Note: the PDK is modified. The flow below ran on ASAP7 with modified .lib files, in which the cells' delays, pin capacitances and power were randomly rescaled. The results are therefore not those of the original ASAP7. The other PDK files (.lef, .gds, wire RC) are unchanged.

===== src/rtl/demux_1_16_collector_if.sv =====
// ---------------------------------------------------------------------------
// demux_1_16_collector_if
// Bundles the serial input side and the parallel word output side of the
// 1:16 collector.
//   Input side : in_bit, in_valid, in_ready, sel_mode, select, flush, slot_en
//   Output side: w, w_mask, w_valid, w_ready
// Modports:
//   master - the environment: drives the bit stream and controls, consumes words
//   slave  - the collector itself
// ---------------------------------------------------------------------------
interface demux_1_16_collector_if #(
    parameter int N     = 16,
    parameter int SEL_W = 4
);
    logic             in_bit;
    logic             in_valid;
    logic             in_ready;
    logic             sel_mode;
    logic [SEL_W-1:0] select;
    logic             flush;
    logic [N-1:0]     slot_en;
    logic [N-1:0]     w;
    logic [N-1:0]     w_mask;
    logic             w_valid;
    logic             w_ready;

    modport master (
        output in_bit, in_valid, sel_mode, select, flush, w_ready,
        input  in_ready, slot_en, w, w_mask, w_valid
    );

    modport slave (
        input  in_bit, in_valid, sel_mode, select, flush, w_ready,
        output in_ready, slot_en, w, w_mask, w_valid
    );
endinterface


===== src/rtl/demux_1_16_collector.sv =====
// ---------------------------------------------------------------------------
// demux_1_16_collector
// Collects a serial bit stream into a 16-bit parallel word. Each accepted
// bit lands in the slot addressed either by an internal auto-increment
// counter (sel_mode=0) or by the external select (sel_mode=1, select[3:2] =
// group, select[1:0] = bit in group, so the slot index is select itself).
// When every slot has been written, or on a flush with at least one slot
// written, the word and its write mask are offered on a valid/ready output.
//
// Ports:
//   clk  - rising-edge clock
//   rst  - asynchronous, active-high reset
//   bus  - demux_1_16_collector_if.slave
//          in_bit/in_valid/in_ready : serial input handshake
//          sel_mode/select          : slot addressing mode / external slot
//          flush                    : emit a partially filled word
//          slot_en                  : one-hot target slot, zero when not ready
//          w/w_mask/w_valid/w_ready : collected word output handshake
//
// N and SEL_W are carried for documentation; only N=16, SEL_W=4 is valid.
// ---------------------------------------------------------------------------
module demux_1_16_collector #(
    parameter int N     = 16,
    parameter int SEL_W = 4
) (
    input  logic                         clk,
    input  logic                         rst,
    demux_1_16_collector_if.slave        bus
);

    typedef enum logic {
        FILL = 1'b0,
        HOLD = 1'b1
    } state_t;

    state_t           r_state;
    logic [SEL_W-1:0] r_cnt;
    logic [N-1:0]     r_w;
    logic [N-1:0]     r_w_mask;
    logic             r_in_ready;
    logic             r_w_valid;

    logic [SEL_W-1:0] w_slot;
    logic [N-1:0]     w_slot_dec;
    logic [N-1:0]     w_wr_en;
    logic [N-1:0]     w_word_next;
    logic [N-1:0]     w_mask_next;
    logic             w_accept;
    logic             w_emit;

    // The group/bit split of select concatenates straight back into the
    // slot index, so no arithmetic is needed.
    assign w_slot   = bus.sel_mode ? bus.select : r_cnt;
    assign w_accept = bus.in_valid & r_in_ready;

    genvar gi;
    generate
        for (gi = 0; gi < N; gi++) begin : g_slot
            assign w_slot_dec[gi]  = (w_slot == SEL_W'(gi));
            assign w_wr_en[gi]     = w_accept & w_slot_dec[gi];
            assign w_word_next[gi] = w_wr_en[gi] ? bus.in_bit : r_w[gi];
            assign w_mask_next[gi] = r_w_mask[gi] | w_wr_en[gi];
        end
    endgenerate

    // Decisions use the post-write mask so the bit accepted on the completing
    // or flushing edge is part of the emitted word. A flush with nothing
    // written and nothing arriving leaves the mask empty and is ignored.
    assign w_emit = (&w_mask_next) | (bus.flush & (|w_mask_next));

    assign bus.slot_en  = w_slot_dec & {N{r_in_ready}};
    assign bus.in_ready = r_in_ready;
    assign bus.w_valid  = r_w_valid;
    assign bus.w        = r_w;
    assign bus.w_mask   = r_w_mask;

    always_ff @(posedge clk or posedge rst) begin
        if (rst) begin
            r_state    <= FILL;
            r_cnt      <= '0;
            r_w        <= '0;
            r_w_mask   <= '0;
            r_in_ready <= 1'b1;
            r_w_valid  <= 1'b0;
        end else begin
            case (r_state)
                FILL: begin
                    r_w      <= w_word_next;
                    r_w_mask <= w_mask_next;
                    // Select-mode writes leave the counter where it was so
                    // auto mode resumes from the same slot.
                    if (w_accept && !bus.sel_mode) begin
                        r_cnt <= r_cnt + SEL_W'(1);
                    end
                    if (w_emit) begin
                        r_state    <= HOLD;
                        r_in_ready <= 1'b0;
                        r_w_valid  <= 1'b1;
                    end
                end
                HOLD: begin
                    // Inputs and flush are ignored here; the word is frozen.
                    // Ready comes back one cycle after the take, leaving a
                    // one-cycle bubble per word.
                    if (bus.w_ready) begin
                        r_state    <= FILL;
                        r_cnt      <= '0;
                        r_w        <= '0;
                        r_w_mask   <= '0;
                        r_in_ready <= 1'b1;
                        r_w_valid  <= 1'b0;
                    end
                end
            endcase
        end
    end

endmodule


===== src/flat_wrapper.sv =====
// flat-port wrapper written by rule: the top's interface ports become plain ports
module demux_1_16_collector_flat 
#(
    parameter int N     = 16,
    parameter int SEL_W = 4
)
  (clk, rst, bus_in_bit, bus_in_valid, bus_sel_mode, bus_select, bus_flush, bus_w_ready, bus_in_ready, bus_slot_en, bus_w, bus_w_mask, bus_w_valid);
  demux_1_16_collector_if #(.N(N), .SEL_W(SEL_W)) bus_i ();
  input  logic clk;
  input  logic rst;
  input wire logic [$bits(bus_i.in_bit)-1:0] bus_in_bit;
  input wire logic [$bits(bus_i.in_valid)-1:0] bus_in_valid;
  input wire logic [$bits(bus_i.sel_mode)-1:0] bus_sel_mode;
  input wire logic [$bits(bus_i.select)-1:0] bus_select;
  input wire logic [$bits(bus_i.flush)-1:0] bus_flush;
  input wire logic [$bits(bus_i.w_ready)-1:0] bus_w_ready;
  output wire logic [$bits(bus_i.in_ready)-1:0] bus_in_ready;
  output wire logic [$bits(bus_i.slot_en)-1:0] bus_slot_en;
  output wire logic [$bits(bus_i.w)-1:0] bus_w;
  output wire logic [$bits(bus_i.w_mask)-1:0] bus_w_mask;
  output wire logic [$bits(bus_i.w_valid)-1:0] bus_w_valid;
  assign bus_i.in_bit = bus_in_bit;
  assign bus_i.in_valid = bus_in_valid;
  assign bus_i.sel_mode = bus_sel_mode;
  assign bus_i.select = bus_select;
  assign bus_i.flush = bus_flush;
  assign bus_i.w_ready = bus_w_ready;
  assign bus_in_ready = bus_i.in_ready;
  assign bus_slot_en = bus_i.slot_en;
  assign bus_w = bus_i.w;
  assign bus_w_mask = bus_i.w_mask;
  assign bus_w_valid = bus_i.w_valid;
  demux_1_16_collector #(.N(N), .SEL_W(SEL_W)) u_core (.clk(clk), .rst(rst), .bus(bus_i));
endmodule

===== config.mk =====
export PLATFORM = asap7
export DESIGN_NAME = demux_1_16_collector_flat
export DESIGN_NICKNAME = d
export VERILOG_FILES = /design/src/rtl/demux_1_16_collector_if.sv /design/src/rtl/demux_1_16_collector.sv /design/src/flat_wrapper.sv
export SDC_FILE = /design/constraint.sdc
export NUM_CORES = 1
export LEC_CHECK = 0
export BUFFER_PORTS_ARGS = -buffer_cell BUFx3_ASAP7_75t_R
export CAP_MARGIN = 30
export CELL_PAD_IN_SITES_DETAIL_PLACEMENT = 1
export CELL_PAD_IN_SITES_GLOBAL_PLACEMENT = 2
export CORE_MARGIN = 1
export CORE_UTILIZATION = 38
export CORNER = WC
export DETAILED_ROUTE_END_ITERATION = 8
export GPL_TIMING_DRIVEN = 1
export HOLD_SLACK_MARGIN = 10.0
export MAX_ROUTING_LAYER = M5
export PLACE_DENSITY = 0.87
export REMOVE_ABC_BUFFERS = 1
export SLEW_MARGIN = 10
export SYNTH_ARGS = -nofsm -noshare
export SYNTH_HDL_FRONTEND = slang
export SYNTH_SLANG_ARGS = --single-unit
export WC_NLDM_LIB_FILES = /design/modified/asap7sc7p5t_AO_RVT_SS_nldm_211120.lib /design/modified/asap7sc7p5t_INVBUF_RVT_SS_nldm_220122.lib /design/modified/asap7sc7p5t_OA_RVT_SS_nldm_211120.lib /design/modified/asap7sc7p5t_SIMPLE_RVT_SS_nldm_211120.lib /design/modified/asap7sc7p5t_SEQ_RVT_SS_nldm_220123.lib

===== constraint.sdc =====
# times in ps, capacitances in fF
create_clock -name clk -period 2010 [get_ports clk]
set_clock_uncertainty 15 [all_clocks]
set_input_delay 301.5 -clock clk [delete_from_list [all_inputs] [get_ports clk]]
set_output_delay 301.5 -clock clk [all_outputs]
set_load 3 [all_outputs]

===== asap7_excerpts/config.mk =====
# From asap7/config.mk (excerpt)
# A value set with ?= is a default, which the design's own settings replace.
export DONT_USE_CELLS          = *x1p*_ASAP7* *xp*_ASAP7*
export DONT_USE_CELLS          += SDF* ICG*
export PLACE_DENSITY ?= 0.60
export MIN_ROUTING_LAYER       ?= M2
export MIN_CLK_ROUTING_LAYER   ?= M4
export MAX_ROUTING_LAYER       ?= M7

===== asap7_excerpts/tech.lef =====
# From asap7/lef/asap7_tech_1x_201209.lef (excerpt)
LAYER M1
  TYPE ROUTING ;
  DIRECTION VERTICAL ;
  PITCH 0.036 ;
  WIDTH 0.018 ;
END M1
LAYER M2
  TYPE ROUTING ;
  DIRECTION HORIZONTAL ;
  WIDTH 0.018 ;
  PITCH 0.045 0.036 ;
END M2
LAYER M3
  TYPE ROUTING ;
  DIRECTION VERTICAL ;
  PITCH 0.036 ;
  WIDTH 0.018 ;
END M3
LAYER M4
  TYPE ROUTING ;
  DIRECTION HORIZONTAL ;
  PITCH 0.048 ;
  WIDTH 0.024 ;
END M4
LAYER M5
  TYPE ROUTING ;
  DIRECTION VERTICAL ;
  PITCH 0.048 ;
  WIDTH 0.024 ;
END M5
LAYER M6
  TYPE ROUTING ;
  DIRECTION HORIZONTAL ;
  PITCH 0.064 ;
  WIDTH 0.032 ;
END M6
LAYER M7
  TYPE ROUTING ;
  DIRECTION VERTICAL ;
  PITCH 0.064 ;
  WIDTH 0.032 ;
  TYPE ROUTING ;
  DIRECTION VERTICAL ;
END M7
# From asap7/lef/asap7sc7p5t_28_R_1x_220121a.lef (excerpt)
SITE asap7sc7p5t
  CLASS CORE ;
  SIZE 0.054 BY 0.270 ;
END asap7sc7p5t

===== asap7_excerpts/setRC.tcl =====
# From asap7/setRC.tcl (excerpt)
# Resistance in kohm and capacitance in fF, per um of wire. Final timing uses extracted values instead.
set_layer_rc -layer M2 -resistance 4.62311E-02 -capacitance 1.84542E-01
set_layer_rc -layer M3 -resistance 3.63251E-02 -capacitance 1.53955E-01
set_layer_rc -layer M4 -resistance 2.03083E-02 -capacitance 1.89434E-01
set_layer_rc -layer M5 -resistance 1.93005E-02 -capacitance 1.71593E-01
set_layer_rc -layer M6 -resistance 1.18619E-02 -capacitance 1.76146E-01
set_layer_rc -layer M7 -resistance 1.25311E-02 -capacitance 1.47030E-01
set_wire_rc -signal -resistance 3.23151E-02 -capacitance 1.73323E-01
set_wire_rc -clock -resistance 5.13971E-02 -capacitance 1.44549E-01

===== asap7_excerpts/modified/cells.lib =====
/* Modified .lib (not the original ASAP7 values) */
/* Excerpt of the modified library that the flow read. Cells: for some kinds of gate, the type with
   the most total area after synthesis (run 1). It also covers part of the worst setup path after
   synthesis (run 1). Some of that path's arcs have their delay table, with only the index points
   near the path's slews and loads. Where several tables fit an arc's edges, the slowest sets its
   delay; tables that set no delay on this path are left out. The other tables are samples, cut to
   their first index points. Units and nominal conditions, the same in each file, are given once.
   Everything else is left out. */
/* /design/modified/asap7sc7p5t_AO_RVT_SS_nldm_211120.lib (modified) */
library (asap7sc7p5t_AO_RVT_SS_nldm_211120) {
  delay_model : table_lookup;
  capacitive_load_unit (1,ff);
  leakage_power_unit : "1pW";
  time_unit : "1ps";
  voltage_unit : "1V";
  nom_voltage : 0.63;
  lu_table_template (delay_template_7x7_x1) {
    variable_1 : input_net_transition;
    variable_2 : total_output_net_capacitance;
  }
  cell (AO221x1_ASAP7_75t_R) {
    area : 0.1458;
    leakage_power () {
      value : 822.905;
    }
    pin (Y) {
      direction : output;
      function : "(A1 * A2) + (B1 * B2) + (C)";
    }
    pin (A1) {
      direction : input;
      capacitance : 0.301637;
    }
    pin (A2) {
      direction : input;
      capacitance : 0.279221;
    }
    pin (B1) {
      direction : input;
      capacitance : 0.333723;
    }
    pin (B2) {
      direction : input;
      capacitance : 0.311232;
    }
    pin (C) {
      direction : input;
      capacitance : 0.309048;
    }
  }
  cell (AO22x2_ASAP7_75t_R) {
    area : 0.1458;
    pin (Y) {
      direction : output;
      function : "(A1 * A2) + (B1 * B2)";
      timing () {
        related_pin : "B1";
        timing_sense : positive_unate;
        timing_type : combinational;
        when : "(!A1 * A2 * B2)";
        cell_fall (delay_template_7x7_x1) {
          index_1 ("10, 20, 40");
          index_2 ("1.44, 2.88, 5.76");
          values ( \
            "67.3153, 76.3037, 90.8842", \
            "71.9979, 80.978, 95.6198", \
            "82.6287, 91.601, 106.202" \
          );
        }
      }
    }
    pin (A1) {
      direction : input;
      capacitance : 0.324875;
    }
    pin (A2) {
      direction : input;
      capacitance : 0.356584;
    }
    pin (B1) {
      direction : input;
      capacitance : 0.347979;
    }
    pin (B2) {
      direction : input;
      capacitance : 0.375023;
    }
  }
}
/* /design/modified/asap7sc7p5t_INVBUF_RVT_SS_nldm_220122.lib (modified) */
library (asap7sc7p5t_INVBUF_RVT_SS_nldm_211120) {
  lu_table_template (delay_template_7x7_x1) {
    variable_1 : input_net_transition;
    variable_2 : total_output_net_capacitance;
  }
  power_lut_template (power_template_7x7_x1) {
    variable_1 : input_transition_time;
    variable_2 : total_output_net_capacitance;
  }
  cell (BUFx2_ASAP7_75t_R) {
    area : 0.0729;
    leakage_power () {
      value : 1867.04;
    }
    pin (Y) {
      direction : output;
      function : "A";
      internal_power () {
        related_pin : "A";
        rise_power (power_template_7x7_x1) {
          index_1 ("5, 10");
          index_2 ("1.44, 2.88, 5.76");
          values ( \
            "0.102701, 0.107378, 0.111039", \
            "0.101281, 0.105802, 0.109502" \
          );
        }
      }
    }
    pin (A) {
      direction : input;
      capacitance : 0.390005;
    }
  }
  cell (BUFx6f_ASAP7_75t_R) {
    area : 0.1458;
    pin (Y) {
      direction : output;
      function : "A";
      timing () {
        related_pin : "A";
        timing_sense : positive_unate;
        timing_type : combinational;
        cell_fall (delay_template_7x7_x1) {
          index_1 ("20, 40");
          index_2 ("2.88, 5.76");
          values ( \
            "34.8579, 38.9529", \
            "43.1834, 47.3064" \
          );
        }
      }
    }
    pin (A) {
      direction : input;
      capacitance : 0.861815;
    }
  }
  cell (INVx1_ASAP7_75t_R) {
    area : 0.04374;
    leakage_power () {
      value : 537.44;
    }
    pin (Y) {
      direction : output;
      function : "!A";
      timing () {
        related_pin : "A";
        timing_sense : negative_unate;
        timing_type : combinational;
        cell_rise (delay_template_7x7_x1) {
          index_1 ("5, 10, 20");
          index_2 ("0.72, 1.44");
          values ( \
            "9.83667, 14.4771", \
            "11.5884, 16.2608", \
            "15.0579, 19.8285" \
          );
        }
      }
      internal_power () {
        related_pin : "A";
        rise_power (power_template_7x7_x1) {
          index_1 ("5, 10");
          index_2 ("0.72, 1.44, 2.88");
          values ( \
            "0.0834142, 0.0847019, 0.0856173", \
            "0.0810297, 0.0828652, 0.0839442" \
          );
        }
      }
    }
    pin (A) {
      direction : input;
      capacitance : 0.451437;
    }
  }
}
/* /design/modified/asap7sc7p5t_OA_RVT_SS_nldm_211120.lib (modified) */
library (asap7sc7p5t_OA_RVT_SS_nldm_211120) {
  lu_table_template (delay_template_7x7_x1) {
    variable_1 : input_net_transition;
    variable_2 : total_output_net_capacitance;
  }
  cell (OA31x2_ASAP7_75t_R) {
    area : 0.2187;
    pin (Y) {
      direction : output;
      function : "(A1 * B1) + (A2 * B1) + (A3 * B1)";
      timing () {
        related_pin : "A1";
        timing_sense : positive_unate;
        timing_type : combinational;
        cell_fall (delay_template_7x7_x1) {
          index_1 ("40, 80");
          index_2 ("1.44, 2.88");
          values ( \
            "41.3445, 46.4254", \
            "46.2727, 51.5674" \
          );
        }
      }
    }
    pin (A1) {
      direction : input;
      capacitance : 0.615862;
    }
    pin (A2) {
      direction : input;
      capacitance : 0.619057;
    }
    pin (A3) {
      direction : input;
      capacitance : 0.753068;
    }
    pin (B1) {
      direction : input;
      capacitance : 0.349618;
    }
  }
  cell (OAI21x1_ASAP7_75t_R) {
    area : 0.11664;
    leakage_power () {
      value : 2233.78;
    }
    pin (Y) {
      direction : output;
      function : "(!A1 * !A2) + (!B)";
    }
    pin (A1) {
      direction : input;
      capacitance : 0.77118;
    }
    pin (A2) {
      direction : input;
      capacitance : 0.655775;
    }
    pin (B) {
      direction : input;
      capacitance : 0.87567;
    }
  }
}
/* /design/modified/asap7sc7p5t_SIMPLE_RVT_SS_nldm_211120.lib (modified) */
library (asap7sc7p5t_SIMPLE_RVT_SS_nldm_211120) {
  lu_table_template (delay_template_7x7_x1) {
    variable_1 : input_net_transition;
    variable_2 : total_output_net_capacitance;
  }
  cell (AND3x1_ASAP7_75t_R) {
    area : 0.08748;
    leakage_power () {
      value : 964.992;
    }
    pin (Y) {
      direction : output;
      function : "(A * B * C)";
    }
    pin (A) {
      direction : input;
      capacitance : 0.515748;
    }
    pin (B) {
      direction : input;
      capacitance : 0.480465;
    }
    pin (C) {
      direction : input;
      capacitance : 0.479722;
    }
  }
  cell (AND4x1_ASAP7_75t_R) {
    area : 0.10206;
    pin (Y) {
      direction : output;
      function : "(A * B * C * D)";
      timing () {
        related_pin : "D";
        timing_sense : positive_unate;
        timing_type : combinational;
        cell_fall (delay_template_7x7_x1) {
          index_1 ("20, 40");
          index_2 ("0.72, 1.44");
          values ( \
            "35.7051, 40.8346", \
            "44.0344, 49.2034" \
          );
        }
      }
    }
    pin (A) {
      direction : input;
      capacitance : 0.519877;
    }
    pin (B) {
      direction : input;
      capacitance : 0.480285;
    }
    pin (C) {
      direction : input;
      capacitance : 0.47687;
    }
    pin (D) {
      direction : input;
      capacitance : 0.494892;
    }
  }
  cell (NAND2x1_ASAP7_75t_R) {
    area : 0.08748;
    leakage_power () {
      value : 764.925;
    }
    pin (Y) {
      direction : output;
      function : "(!A) + (!B)";
      timing () {
        related_pin : "A";
        timing_sense : negative_unate;
        timing_type : combinational;
        cell_rise (delay_template_7x7_x1) {
          index_1 ("5, 10");
          index_2 ("0.72, 1.44, 2.88");
          values ( \
            "15.3981, 20.2807, 29.84", \
            "17.0895, 22.0139, 31.613" \
          );
        }
      }
    }
    pin (A) {
      direction : input;
      capacitance : 0.63818;
    }
    pin (B) {
      direction : input;
      capacitance : 0.637866;
    }
  }
  cell (NOR2x1_ASAP7_75t_R) {
    area : 0.08748;
    leakage_power () {
      value : 1366.06;
    }
    pin (Y) {
      direction : output;
      function : "(!A * !B)";
      timing () {
        related_pin : "A";
        timing_sense : negative_unate;
        timing_type : combinational;
        cell_rise (delay_template_7x7_x1) {
          index_1 ("5, 10, 20");
          index_2 ("0.72, 1.44, 2.88");
          values ( \
            "21.7537, 29.0079, 43.3579", \
            "24.2998, 31.6078, 46.0167", \
            "28.7074, 36.07, 50.5666" \
          );
        }
      }
    }
    pin (A) {
      direction : input;
      capacitance : 0.752164;
    }
    pin (B) {
      direction : input;
      capacitance : 0.764523;
    }
  }
  cell (OR3x1_ASAP7_75t_R) {
    area : 0.08748;
    leakage_power () {
      value : 1093.58;
    }
    pin (Y) {
      direction : output;
      function : "(A) + (B) + (C)";
    }
    pin (A) {
      direction : input;
      capacitance : 0.58213;
    }
    pin (B) {
      direction : input;
      capacitance : 0.541557;
    }
    pin (C) {
      direction : input;
      capacitance : 0.542109;
    }
  }
  cell (OR4x1_ASAP7_75t_R) {
    area : 0.10206;
    pin (Y) {
      direction : output;
      function : "(A) + (B) + (C) + (D)";
      timing () {
        related_pin : "D";
        timing_sense : positive_unate;
        timing_type : combinational;
        cell_fall (delay_template_7x7_x1) {
          index_1 ("20, 40");
          index_2 ("0.72, 1.44");
          values ( \
            "103.887, 114.88", \
            "109.432, 120.438" \
          );
        }
      }
    }
    pin (A) {
      direction : input;
      capacitance : 0.587227;
    }
    pin (B) {
      direction : input;
      capacitance : 0.540473;
    }
    pin (C) {
      direction : input;
      capacitance : 0.536204;
    }
    pin (D) {
      direction : input;
      capacitance : 0.556443;
    }
  }
  cell (OR5x1_ASAP7_75t_R) {
    area : 0.11664;
    pin (Y) {
      direction : output;
      function : "(A) + (B) + (C) + (D) + (E)";
      timing () {
        related_pin : "D";
        timing_sense : positive_unate;
        timing_type : combinational;
        cell_fall (delay_template_7x7_x1) {
          index_1 ("20, 40, 80");
          index_2 ("0.72, 1.44, 2.88");
          values ( \
            "126.361, 138.689, 158.159", \
            "132.089, 144.407, 163.863", \
            "141.956, 154.285, 173.681" \
          );
        }
      }
    }
    pin (A) {
      direction : input;
      capacitance : 0.512041;
    }
    pin (B) {
      direction : input;
      capacitance : 0.460823;
    }
    pin (C) {
      direction : input;
      capacitance : 0.459186;
    }
    pin (D) {
      direction : input;
      capacitance : 0.460542;
    }
    pin (E) {
      direction : input;
      capacitance : 0.49997;
    }
  }
  cell (TIEHIx1_ASAP7_75t_R) {
    area : 0.04374;
    leakage_power () {
      value : 0.84639;
    }
    pin (H) {
      direction : output;
      function : "1";
    }
  }
}
/* /design/modified/asap7sc7p5t_SEQ_RVT_SS_nldm_220123.lib (modified) */
library (asap7sc7p5t_SEQ_RVT_SS_nldm_220123) {
  lu_table_template (delay_template_7x7) {
    variable_1 : input_net_transition;
    variable_2 : total_output_net_capacitance;
  }
  power_lut_template (passive_power_template_7x1) {
    variable_1 : input_transition_time;
  }
  cell (DFFASRHQNx1_ASAP7_75t_R) {
    area : 0.37908;
    leakage_power () {
      value : 2963.25;
    }
    pin (QN) {
      direction : output;
      function : "IQN";
      timing () {
        related_pin : "CLK";
        timing_sense : non_unate;
        timing_type : rising_edge;
        cell_rise (delay_template_7x7) {
          index_1 ("5, 10");
          index_2 ("0.72, 1.44, 2.88");
          values ( \
            "74.657, 82.7065, 96.0542", \
            "76.4806, 84.5446, 97.8884" \
          );
        }
      }
    }
    pin (CLK) {
      direction : input;
      capacitance : 0.442662;
      internal_power () {
        when : "(!D * !RESETN * !SETN * !QN)";
        rise_power (passive_power_template_7x1) {
          index_1 ("5, 10");
          values ( \
            "0.11887, 0.11799" \
          );
        }
      }
    }
    pin (D) {
      direction : input;
      capacitance : 0.538367;
    }
    pin (RESETN) {
      direction : input;
      capacitance : 0.718106;
    }
    pin (SETN) {
      direction : input;
      capacitance : 1.04694;
    }
    ff (IQN,IQNN) {
      clear : "!SETN";
      clocked_on : "CLK";
      next_state : "!D";
      preset : "!RESETN";
    }
  }
}

The following results are with the modified .lib, not the original.
[Word-level counts from Yosys, hierarchy flattened]
Cells that the tools add are included.
Cells by class
  add/subtract/negate cells: 1
  equal/unequal tests: 34
  muxes and demuxes: 32
  bitwise gates (word level): 37
  reductions and logical operators: 23
Operators with widths (count)
  16-bit one-hot mux with 2 select lines: 2
  2-bit by 1-bit != test with 1-bit output (second input constant): 18
  2-bit AND reduction: 18
  4-bit == test (second input constant): 8
  1-bit 2-to-1 mux: 22
  1-bit bitwise AND: 18
  1-bit OR: 17
  16-bit bitwise AND: 1
  4-bit by 3-bit == test with 1-bit output (second input constant): 4
  16-bit 2-to-1 mux: 1
  16-bit AND reduction: 1
  16-bit OR reduction: 1
  4-bit 2-to-1 mux: 3
  4-bit by 2-bit == test with 1-bit output (second input constant): 2
  4-bit one-hot mux with 2 select lines: 1
  1-bit one-hot mux with 2 select lines: 3
  4-bit by 1-bit adder with 4-bit output (second input constant): 1
  4-bit by 1-bit == test with 1-bit output (second input constant): 1
  4-bit zero test: 1
  2-bit != test (second input constant): 1
  1-bit logical AND: 1
  1-bit zero test: 1
  1-bit inverter: 1
Word-level totals
  flip-flop bits (word level): 39
  bits of input ports: 11
  word-level logic and storage cells: 148

[Logic depth before layout (Yosys ltp)]
Gate-level depths: netlist (run 1).
  word-level depth: 9
  mapped depth: 11
  depth with buffers taken out: 8

[Least setup slack after synthesis (run 1)]
No wires, ideal clock.
  path type: input port to flip-flop
  start point: input port bus_in_valid
  end point: register u_core.r_w_valid, in the netlist u_core.bus.w_valid
  library setup time: 11.0 ps
  data arrival time: 915.1 ps
  slack: 1068.9 ps
  stages: 9
  cell sequence: BUFx2 > AND4x1 > AO221x1 > OR4x1 > OR5x1 > OA31x2 > AO21x1 > AO22x2 > BUFx6f
On the way
  longest elaborated chain between the ends: 8
RTL lines
  from (decl): RTL line flat_wrapper.sv:12  | input wire logic [$bits(bus_i.in_valid)-1:0] bus_in_valid;
  1-bit bitwise AND (*): RTL line demux_1_16_collector.sv:54  | assign w_accept = bus.in_valid & r_in_ready;
  1-bit bitwise AND: RTL line demux_1_16_collector.sv:60  | assign w_wr_en[gi] = w_accept & w_slot_dec[gi];
  1-bit OR: RTL line demux_1_16_collector.sv:62  | assign w_mask_next[gi] = r_w_mask[gi] | w_wr_en[gi];
  16-bit OR reduction: RTL line demux_1_16_collector.sv:69  | assign w_emit = (&w_mask_next) | (bus.flush & (|w_mask_next));
  1-bit bitwise AND: RTL line demux_1_16_collector.sv:69
  1-bit OR (*): RTL line demux_1_16_collector.sv:69
  2-bit by 1-bit != test with 1-bit output (no source line) (*)
  2-bit AND reduction (no source line) (*)
  to (signal assigned): RTL line demux_1_16_collector.sv:84  | r_w_valid <= 1'b0;
  to (signal assigned): RTL line demux_1_16_collector.sv:98  | r_w_valid <= 1'b1;
  to (signal assigned): RTL line demux_1_16_collector.sv:111  | r_w_valid <= 1'b0;
  to (decl): RTL line demux_1_16_collector.sv:41  | logic r_w_valid;
Every way passes the cells marked *; elsewhere a longest branch is shown, timed or not.
A chain may end at the register's enable or synchronous reset.

[Worst setup path after layout (run 1)]
  start point: input port bus_sel_mode
  end point: output port bus_slot_en[10]
On the way
  longest elaborated chain between the ends: 3
RTL lines
  from (decl): RTL line flat_wrapper.sv:13  | input wire logic [$bits(bus_i.sel_mode)-1:0] bus_sel_mode;
  4-bit 2-to-1 mux: RTL line demux_1_16_collector.sv:53  | assign w_slot = bus.sel_mode ? bus.select : r_cnt;
  4-bit == test: RTL line demux_1_16_collector.sv:59  | assign w_slot_dec[gi] = (w_slot == SEL_W'(gi));
  16-bit bitwise AND: RTL line demux_1_16_collector.sv:71  | assign bus.slot_en = w_slot_dec & {N{r_in_ready}};
  to (decl): RTL line flat_wrapper.sv:18  | output wire logic [$bits(bus_i.slot_en)-1:0] bus_slot_en;
No other way between the ends.

[Cells and area after synthesis (run 1), for the excerpt's cell types]
Instances and area
  DFFASRHQNx1: count 39, area 14.784 µm²
  INVx1: count 50, area 2.187 µm²
  BUFx2: count 28, area 2.041 µm²
  NOR2x1: count 23, area 2.012 µm²
  OAI21x1: count 16, area 1.866 µm²
  AND3x1: count 21, area 1.837 µm²
  NAND2x1: count 20, area 1.750 µm²
  AO221x1: count 11, area 1.604 µm²
  OR3x1: count 12, area 1.050 µm²
  AND4x1: count 7, area 0.714 µm²
  BUFx6f: count 3, area 0.437 µm²
  OR5x1: count 3, area 0.350 µm²
  OA31x2: count 1, area 0.219 µm²
  AO22x2: count 1, area 0.146 µm²
  OR4x1: count 1, area 0.102 µm²
  TIEHIx1: count 1, area 0.044 µm²
  other types (17): count 65, area 6.867 µm²
  all cells: count 302, area 38.010 µm²

[Cell delays on the worst setup path before layout (run 1)]
No wires, ideal clock.
Start of the path
  path type: input port to flip-flop
  input arrival: 301.5 ps
Arcs
  BUFx2: arc A -> Y, transitions fall -> fall, input transition 0.0 ps, fanout 9, load 4.46 fF, cell delay 42.4 ps
  AND4x1: arc D -> Y, transitions fall -> fall, input transition 35.5 ps, fanout 3, load 0.84 fF, cell delay 43.0 ps
  AO221x1: arc A2 -> Y, transitions fall -> fall, input transition 17.9 ps, fanout 2, load 1.04 fF, cell delay 83.2 ps
  OR4x1: arc D -> Y, transitions fall -> fall, input transition 37.3 ps, fanout 1, load 0.46 fF, cell delay 104.7 ps
  OR5x1: arc D -> Y, transitions fall -> fall, input transition 34.2 ps, fanout 1, load 0.62 fF, cell delay 128.6 ps
  OA31x2: arc A1 -> Y, transitions fall -> fall, input transition 43.8 ps, fanout 1, load 0.37 fF, cell delay 38.0 ps
  AO21x1: arc B -> Y, transitions fall -> fall, input transition 14.3 ps, fanout 3, load 1.37 fF, cell delay 62.6 ps
  AO22x2: arc B1 -> Y, transitions fall -> fall, input transition 35.6 ps, fanout 1, load 0.86 fF, cell delay 76.7 ps
  BUFx6f: arc A -> Y, transitions fall -> fall, input transition 26.7 ps, fanout 1, load 0.53 fF, cell delay 34.3 ps
At the end point
  data arrival time: 915.1 ps
  required time: 1984.0 ps
  slack: 1068.9 ps

The following results are with the modified .lib, not the original.
==> flow_metrics.tcl, run 1 <==
set metrics [dict create \
    first_iter_violations 45 \
    post_cts.repair.setup_buffers 0 \
    grt_max_degree 40 \
    critPathKind "in2out" \
    final_common_cell "BUFx3" \
    ant_nets 0 \
    drc 0 \
    setup_viol 0 \
    peakVddDrop_v 0.0002587 \
    status "completed" \
    synthCells 302 \
    p_total_uw 42.92 \
    fin_crit_ps 1047 \
    period_share_pct 52.07 \
    final_core_util_pct 46.41 \
    cts_buffer_depth 2 \
    grtUsagem3_pct 15.38 \
    root_buffer "BUFx2" \
    worst_pin_slew_ps 214.4 \
    setup_slack_ps 963.5 \
    yosys_warnings 1 \
    core_area_um2 96.58 \
    grt_pass1_wl_um 1499 \
    seq_area_frac_synth_pct 38.90 \
    gp_congestion 0.6749 \
    finalHoldViolations 0 \
    syn_area_um2 38.01 \
    maxCapViolations 0 \
    rsz0062_at_grt "no" \
    worstSetupStartpointType "input pin" \
    dieArea_um2 144.0 \
    cts_sinks 39 \
    cts_max_level 2 \
    wl_um 954 \
    final_max_slew_viol_count 0 \
    areaGrowthSynthToFinish_pct 17.91 \
    via_per_inst 6.843 \
    synth_seq_cells 39 \
    layout_common_cells "60 x BUFx3, 50 x INVx1, 39 x DFFASRHQNx1, 39 x TIEHIx1, 23 x NOR2x1" \
    yosys_most_used_dff "DFFASRHQNx1" \
    grt_busiest_layer "M2" \
    cts_tree "done" \
    clk_pin_slew_ps 70 \
    maxSlewHeadroom_pct 33.00 \
    fp.dieH_um 12.00 \
    use_m4_pct 2.579 \
    dr.pass1.iters 3 \
    port_buffers 60 \
    end_kind "primary output" \
    critPathMaxFanout 12 \
    dr_total_vias 3059 \
    r2r_setup_slack_ps 1219 \
    fin_nets 385 \
    grt_use_total_pct 10.49 \
    ctsHoldBuffers 0 \
    clk_latency_ps 96 \
    fmaxAchievable_mhz 955.6 \
    required_ps 1694 \
    drive_gt1_share_pct 29.33 \
    place_ws_ps 970.1 \
    die_x_um 12.00 \
    layout.cells.non_filler 447 \
    grt_overflow 0 \
    synth.distinct_cells 33 \
    grt_pass1_vias 2845 \
    grt_use_m2_pct 19.59 \
    setup_tns_ps 0 \
    antennaDiodeCount 0 \
    start_util_pct 39.36 \
    syn_area_per_cell_um2 0.1259 \
    synth-async-reset-ratio_pct 100.0 \
    wire_per_inst_um 2.134 \
    num_rows 36 \
    post-place-cells 439 \
    ios 61 \
    ctsResizeCount 0 \
    cts_buffers 5 \
    p_per_area_nw_per_um2 957.6 \
    min_path_type "reg2reg" \
    crit_arrival_ps 730 \
    leakagePower_nw 499.0 \
    dp_hpwl_um 744.7 \
]
-- power breakdown --
part	internal, mW	total (mW)	switching [mW]
Combinational	0.00859	0.0235	0.0145
Sequential	0.00874	0.0115	0.00267
Clock	0.00198	0.00796	0.00598
Total	0.0193	0.0429	0.0231
-- state kept, by name, summed over array words and instances, names as in the netlist --
register and cells:
u_core.r_cnt 4, u_core.r_state 1, u_core.bus.w 16, u_core.bus.w_valid 1, u_core.bus.in_ready 1, u_core.bus.w_mask 16
-- metal layers --
layer / routed length, um / part of all wire (%)
M2: 382 / 40
M3: 452 / 47
M4: 92 / 9.6
M5: 26 / 2.7
M6: 0 / 0
M7: 0 / 0
-- stage by stage --
step | hold slack [ps] | instance area, um2
global placement | 60.99 | 44.24
floorplan | 58.95 | 36.73
finish | 59.19 | 44.82
global route | 62.02 | 44.82
detailed placement | 62.33 | 44.24
CTS | 59.82 | 44.82
-- worst max-delay path, stage by stage --
cell    delay, ps
BUFx3          44
INVx1          52
AND3x1         79
NOR2x1         79
NOR2x1         58
INVx1          33
NOR2x1         29
BUFx3          52
-- cells by family (layout without fill, tap and decap cells) --
logic type / after synthesis / in the layout / share of synthesized area [%]
AO/OA/AOI/OAI: 69 / 69 / 21.75
buffers and inverters: 86 / 121 / 13.85
other: 1 / 39 / 0.1151
AND/OR/NAND/NOR: 107 / 107 / 25.39
flip-flops: 39 / 39 / 38.90
-- cell usage after synthesis, types with 2 or more instances --
cell	number	area, um2
OAI21x1	16	1.866
DFFASRHQNx1	39	14.78
OA211x2	15	1.750
AND2x2	6	0.5249
AO32x1	3	0.3499
OR2x2	11	0.9623
NAND2x1	20	1.750
INVx1	50	2.187
BUFx2	28	2.041
BUFx6f	3	0.4374
AO21x1	13	1.137
AOI21x1	2	0.2333
AO221x1	11	1.604
OR5x1	3	0.3499
AO33x2	2	0.2916
AND5x1	3	0.3499
AND4x1	7	0.7144
OA21x2	2	0.2041
AND3x1	21	1.837
NOR2x1	23	2.012
OR3x1	12	1.050
-- cell type report --
class,instances,area (um2)
fill,675,51.76
clock inverter,3,0.2187
clock buffer,5,0.3645
timing repair buffer,61,5.395
multi-input combinational,176,17.92
tie,39,1.706
inverter,52,2.333
tap,72,2.100
sequential,39,14.78
-- final timing paths --
path	depth (start not counted)	startpoint	to
max in group asynchronous	3	rst	u_core.bus.in_ready$_DFFE_PP1P_
setup / recovery	8	bus_sel_mode	bus_slot_en[10]
hold reg to reg	1	u_core.bus.w_mask[11]$_DFFE_PP0P_	u_core.bus.w_mask[11]$_DFFE_PP0P_
setup reg to reg	8	u_core.r_cnt[1]$_DFFE_PP0P_	u_core.bus.w_valid$_DFFE_PP0P_
hold / removal	1	u_core.bus.w_mask[11]$_DFFE_PP0P_	u_core.bus.w_mask[11]$_DFFE_PP0P_
min in group asynchronous	3	rst	u_core.bus.w[1]$_DFFE_PP0P_
No activity file was read; power rests on OpenSTA's default activity.
==> run 2, diff against run 1 <==
CORE_UTILIZATION = 35   (was 38)
PLACE_DENSITY = 0.81   (was 0.87)
clock period = 1080 ps   (was 2010 ps; I/O delays follow)
The following results are with the modified .lib, not the original.
==> run 2 against run 1 <==
Against the previous run:
- final cell count increased by 1.1%
- core utilization decreased by 3.8 points
- clock-buffer cell count unchanged
- critical path depth decreased by 1
- sequential share of layout area decreased by 0.38 points
==> flow_metrics.tcl, run 2 (synthesized netlist as in run 1, its figures left out) <==
set metrics [dict create \
    drive_gt1_share_pct 29.79 \
    dp_hpwl_um 779.7 \
    min_path_type "reg2reg" \
    r2r_setup_slack_ps 298 \
    cts_buffers 5 \
    clk_pin_slew_ps 73 \
    gp_congestion 0.7099 \
    status "completed" \
    crit_arrival_ps 637 \
    drc 0 \
    die_x_um 12.42 \
    slowest_stage "DFFASRHQNx1" \
    r2r_cells 8 \
    cts_sinks 39 \
    worst_pin_slew_ps 203.4 \
    cp_top_family "simple AND/OR/NAND/NOR gates" \
    grt_use_total_pct 10.55 \
    end_kind "primary output" \
    antennaDiodeCount 0 \
    period_share_pct 75.39 \
    post_cts.repair.setup_buffers 0 \
    cts_tree "done" \
    ant_nets 0 \
    cts_buffer_depth 2 \
    dr.pass1.iters 4 \
    final_core_util_pct 42.63 \
    hold_end "u_core.bus.w_mask[12]$_DFFE_PP0P_" \
    num_rows 38 \
    clk_latency_ps 101 \
    r2r-start "u_core.r_cnt[0]$_DFFE_PP0P_" \
    required_ps 903 \
    cts_max_level 2 \
    dieArea_um2 154.3 \
    ctsResizeCount 0 \
    crit_chain "INVx1 > AND3x1 > NOR2x1 > NOR2x1 > INVx1 > NOR2x1 > BUFx3" \
    wl_um 1024 \
    timing.hold.ws_ps 59.19 \
    ios 61 \
    final_common_cell "BUFx3" \
    maxSlewHeadroom_pct 36.42 \
    grt_pass1_vias 2888 \
    fmaxAchievable_mhz 1228 \
    finalHoldViolations 0 \
    areaGrowthSynthToFinish_pct 19.29 \
    fin_crit_ps 814.2 \
    via_per_inst 6.916 \
    setup_viol 0 \
    ctsHoldBuffers 0 \
    start_util_pct 35.73 \
    crit_top_cell "NOR2x1" \
    crit_cells 7 \
    setup_tns_ps 0 \
    root_buffer "BUFx2" \
    stdcell_area_um2 45.34 \
    grt_max_degree 40 \
    core_area_um2 106.4 \
    fp.dieH_um 12.42 \
    rsz0062_at_grt "no" \
    post_dp_cell_area_um2 44.50 \
    port_buffers 60 \
    peakVddDrop_v 0.0005653 \
    leakagePower_nw 503.0 \
    p_total_uw 82.20 \
    cp_slowest_stage_delay_ps 142 \
    critPathKind "reg2out" \
    fin_nets 386 \
    wire_per_inst_um 2.265 \
    critPathMaxFanout 8 \
    layout_common_cells "60 x BUFx3, 49 x INVx1, 39 x DFFASRHQNx1, 39 x TIEHIx1, 23 x NOR2x1" \
    dr_total_vias 3126 \
    worstSetupStartpointType "flop" \
    whs_path_depth 1 \
    path_buf_inv 3 \
    final_max_slew_viol_count 0 \
    maxCapViolations 0 \
    grt_overflow 0 \
    first_iter_violations 99 \
    p_per_area_nw_per_um2 1813 \
    min-delay-start "u_core.bus.w_mask[12]$_DFFE_PP0P_" \
    reg2reg_to "u_core.bus.in_ready$_DFFE_PP1P_" \
    grt_pass1_wl_um 1549 \
]
[run 2: cell types whose count changed in the layout (fill, tap and decap cells not counted)]
cell / before / now
INVx5: 1 / 0
INVx4: 0 / 1
CKINVDCx5p33: 0 / 1
INVx1: 50 / 49
BUFx6f: 1 / 2
[run 2: how the worst max path moves through the flow]
stage / startpoint / end
final: u_core.r_cnt[3]$_DFFE_PP0P_ / bus_slot_en[10]
after global routing: u_core.r_cnt[3]$_DFFE_PP0P_ / bus_slot_en[10]
after CTS: u_core.r_cnt[3]$_DFFE_PP0P_ / bus_slot_en[10]
after detailed placement: bus_sel_mode / u_core.bus.w_valid$_DFFE_PP0P_
after global placement: bus_sel_mode / u_core.bus.w_valid$_DFFE_PP0P_
after floorplan: bus_sel_mode / u_core.bus.w_valid$_DFFE_PP0P_
[run 2: metrics by stage]
step	instances	setup slack [ps]
finish	452	265.8
global route	452	229.6
CTS	452	270.7
detailed placement	444	221.1
global placement	444	230.4
floorplan	306	322.1
[run 2: area by class of cell]
class / instances / area, um2
tie: 39 / 1.706
timing repair buffer: 62 / 5.540
inverter: 52 / 2.333
tap: 76 / 2.216
sequential: 39 / 14.78
fill: 714 / 61.03
multi-input combinational: 176 / 17.92
clock inverter: 3 / 0.4811
clock buffer: 5 / 0.3645
[run 2: layer usage]
layer / part of all wire (%) / wire length [um] / track usage [%]
M4: 9.5 / 97 / 2.553
M7: 0 / 0 / -
M2: 40 / 405 / 18.73
M5: 3.5 / 36 / 2.150
M3: 47 / 485 / 16.08
M6: 0 / 0 / -
[run 2: worst reg2reg max path, stage by stage, from the launching register on]
cell,delay (ps)
DFFASRHQNx1,148
INVx2,39
AND3x1,54
AO221x1,96
OR4x1,108
OR5x1,132
OA31x2,39
AO21x1,69
AOI22x1,47
[run 2: power by group]
group / internal (mW) / switching (mW)
sequential: 0.0163 / 0.00512
combinational: 0.0163 / 0.0274
clock: 0.00406 / 0.0125
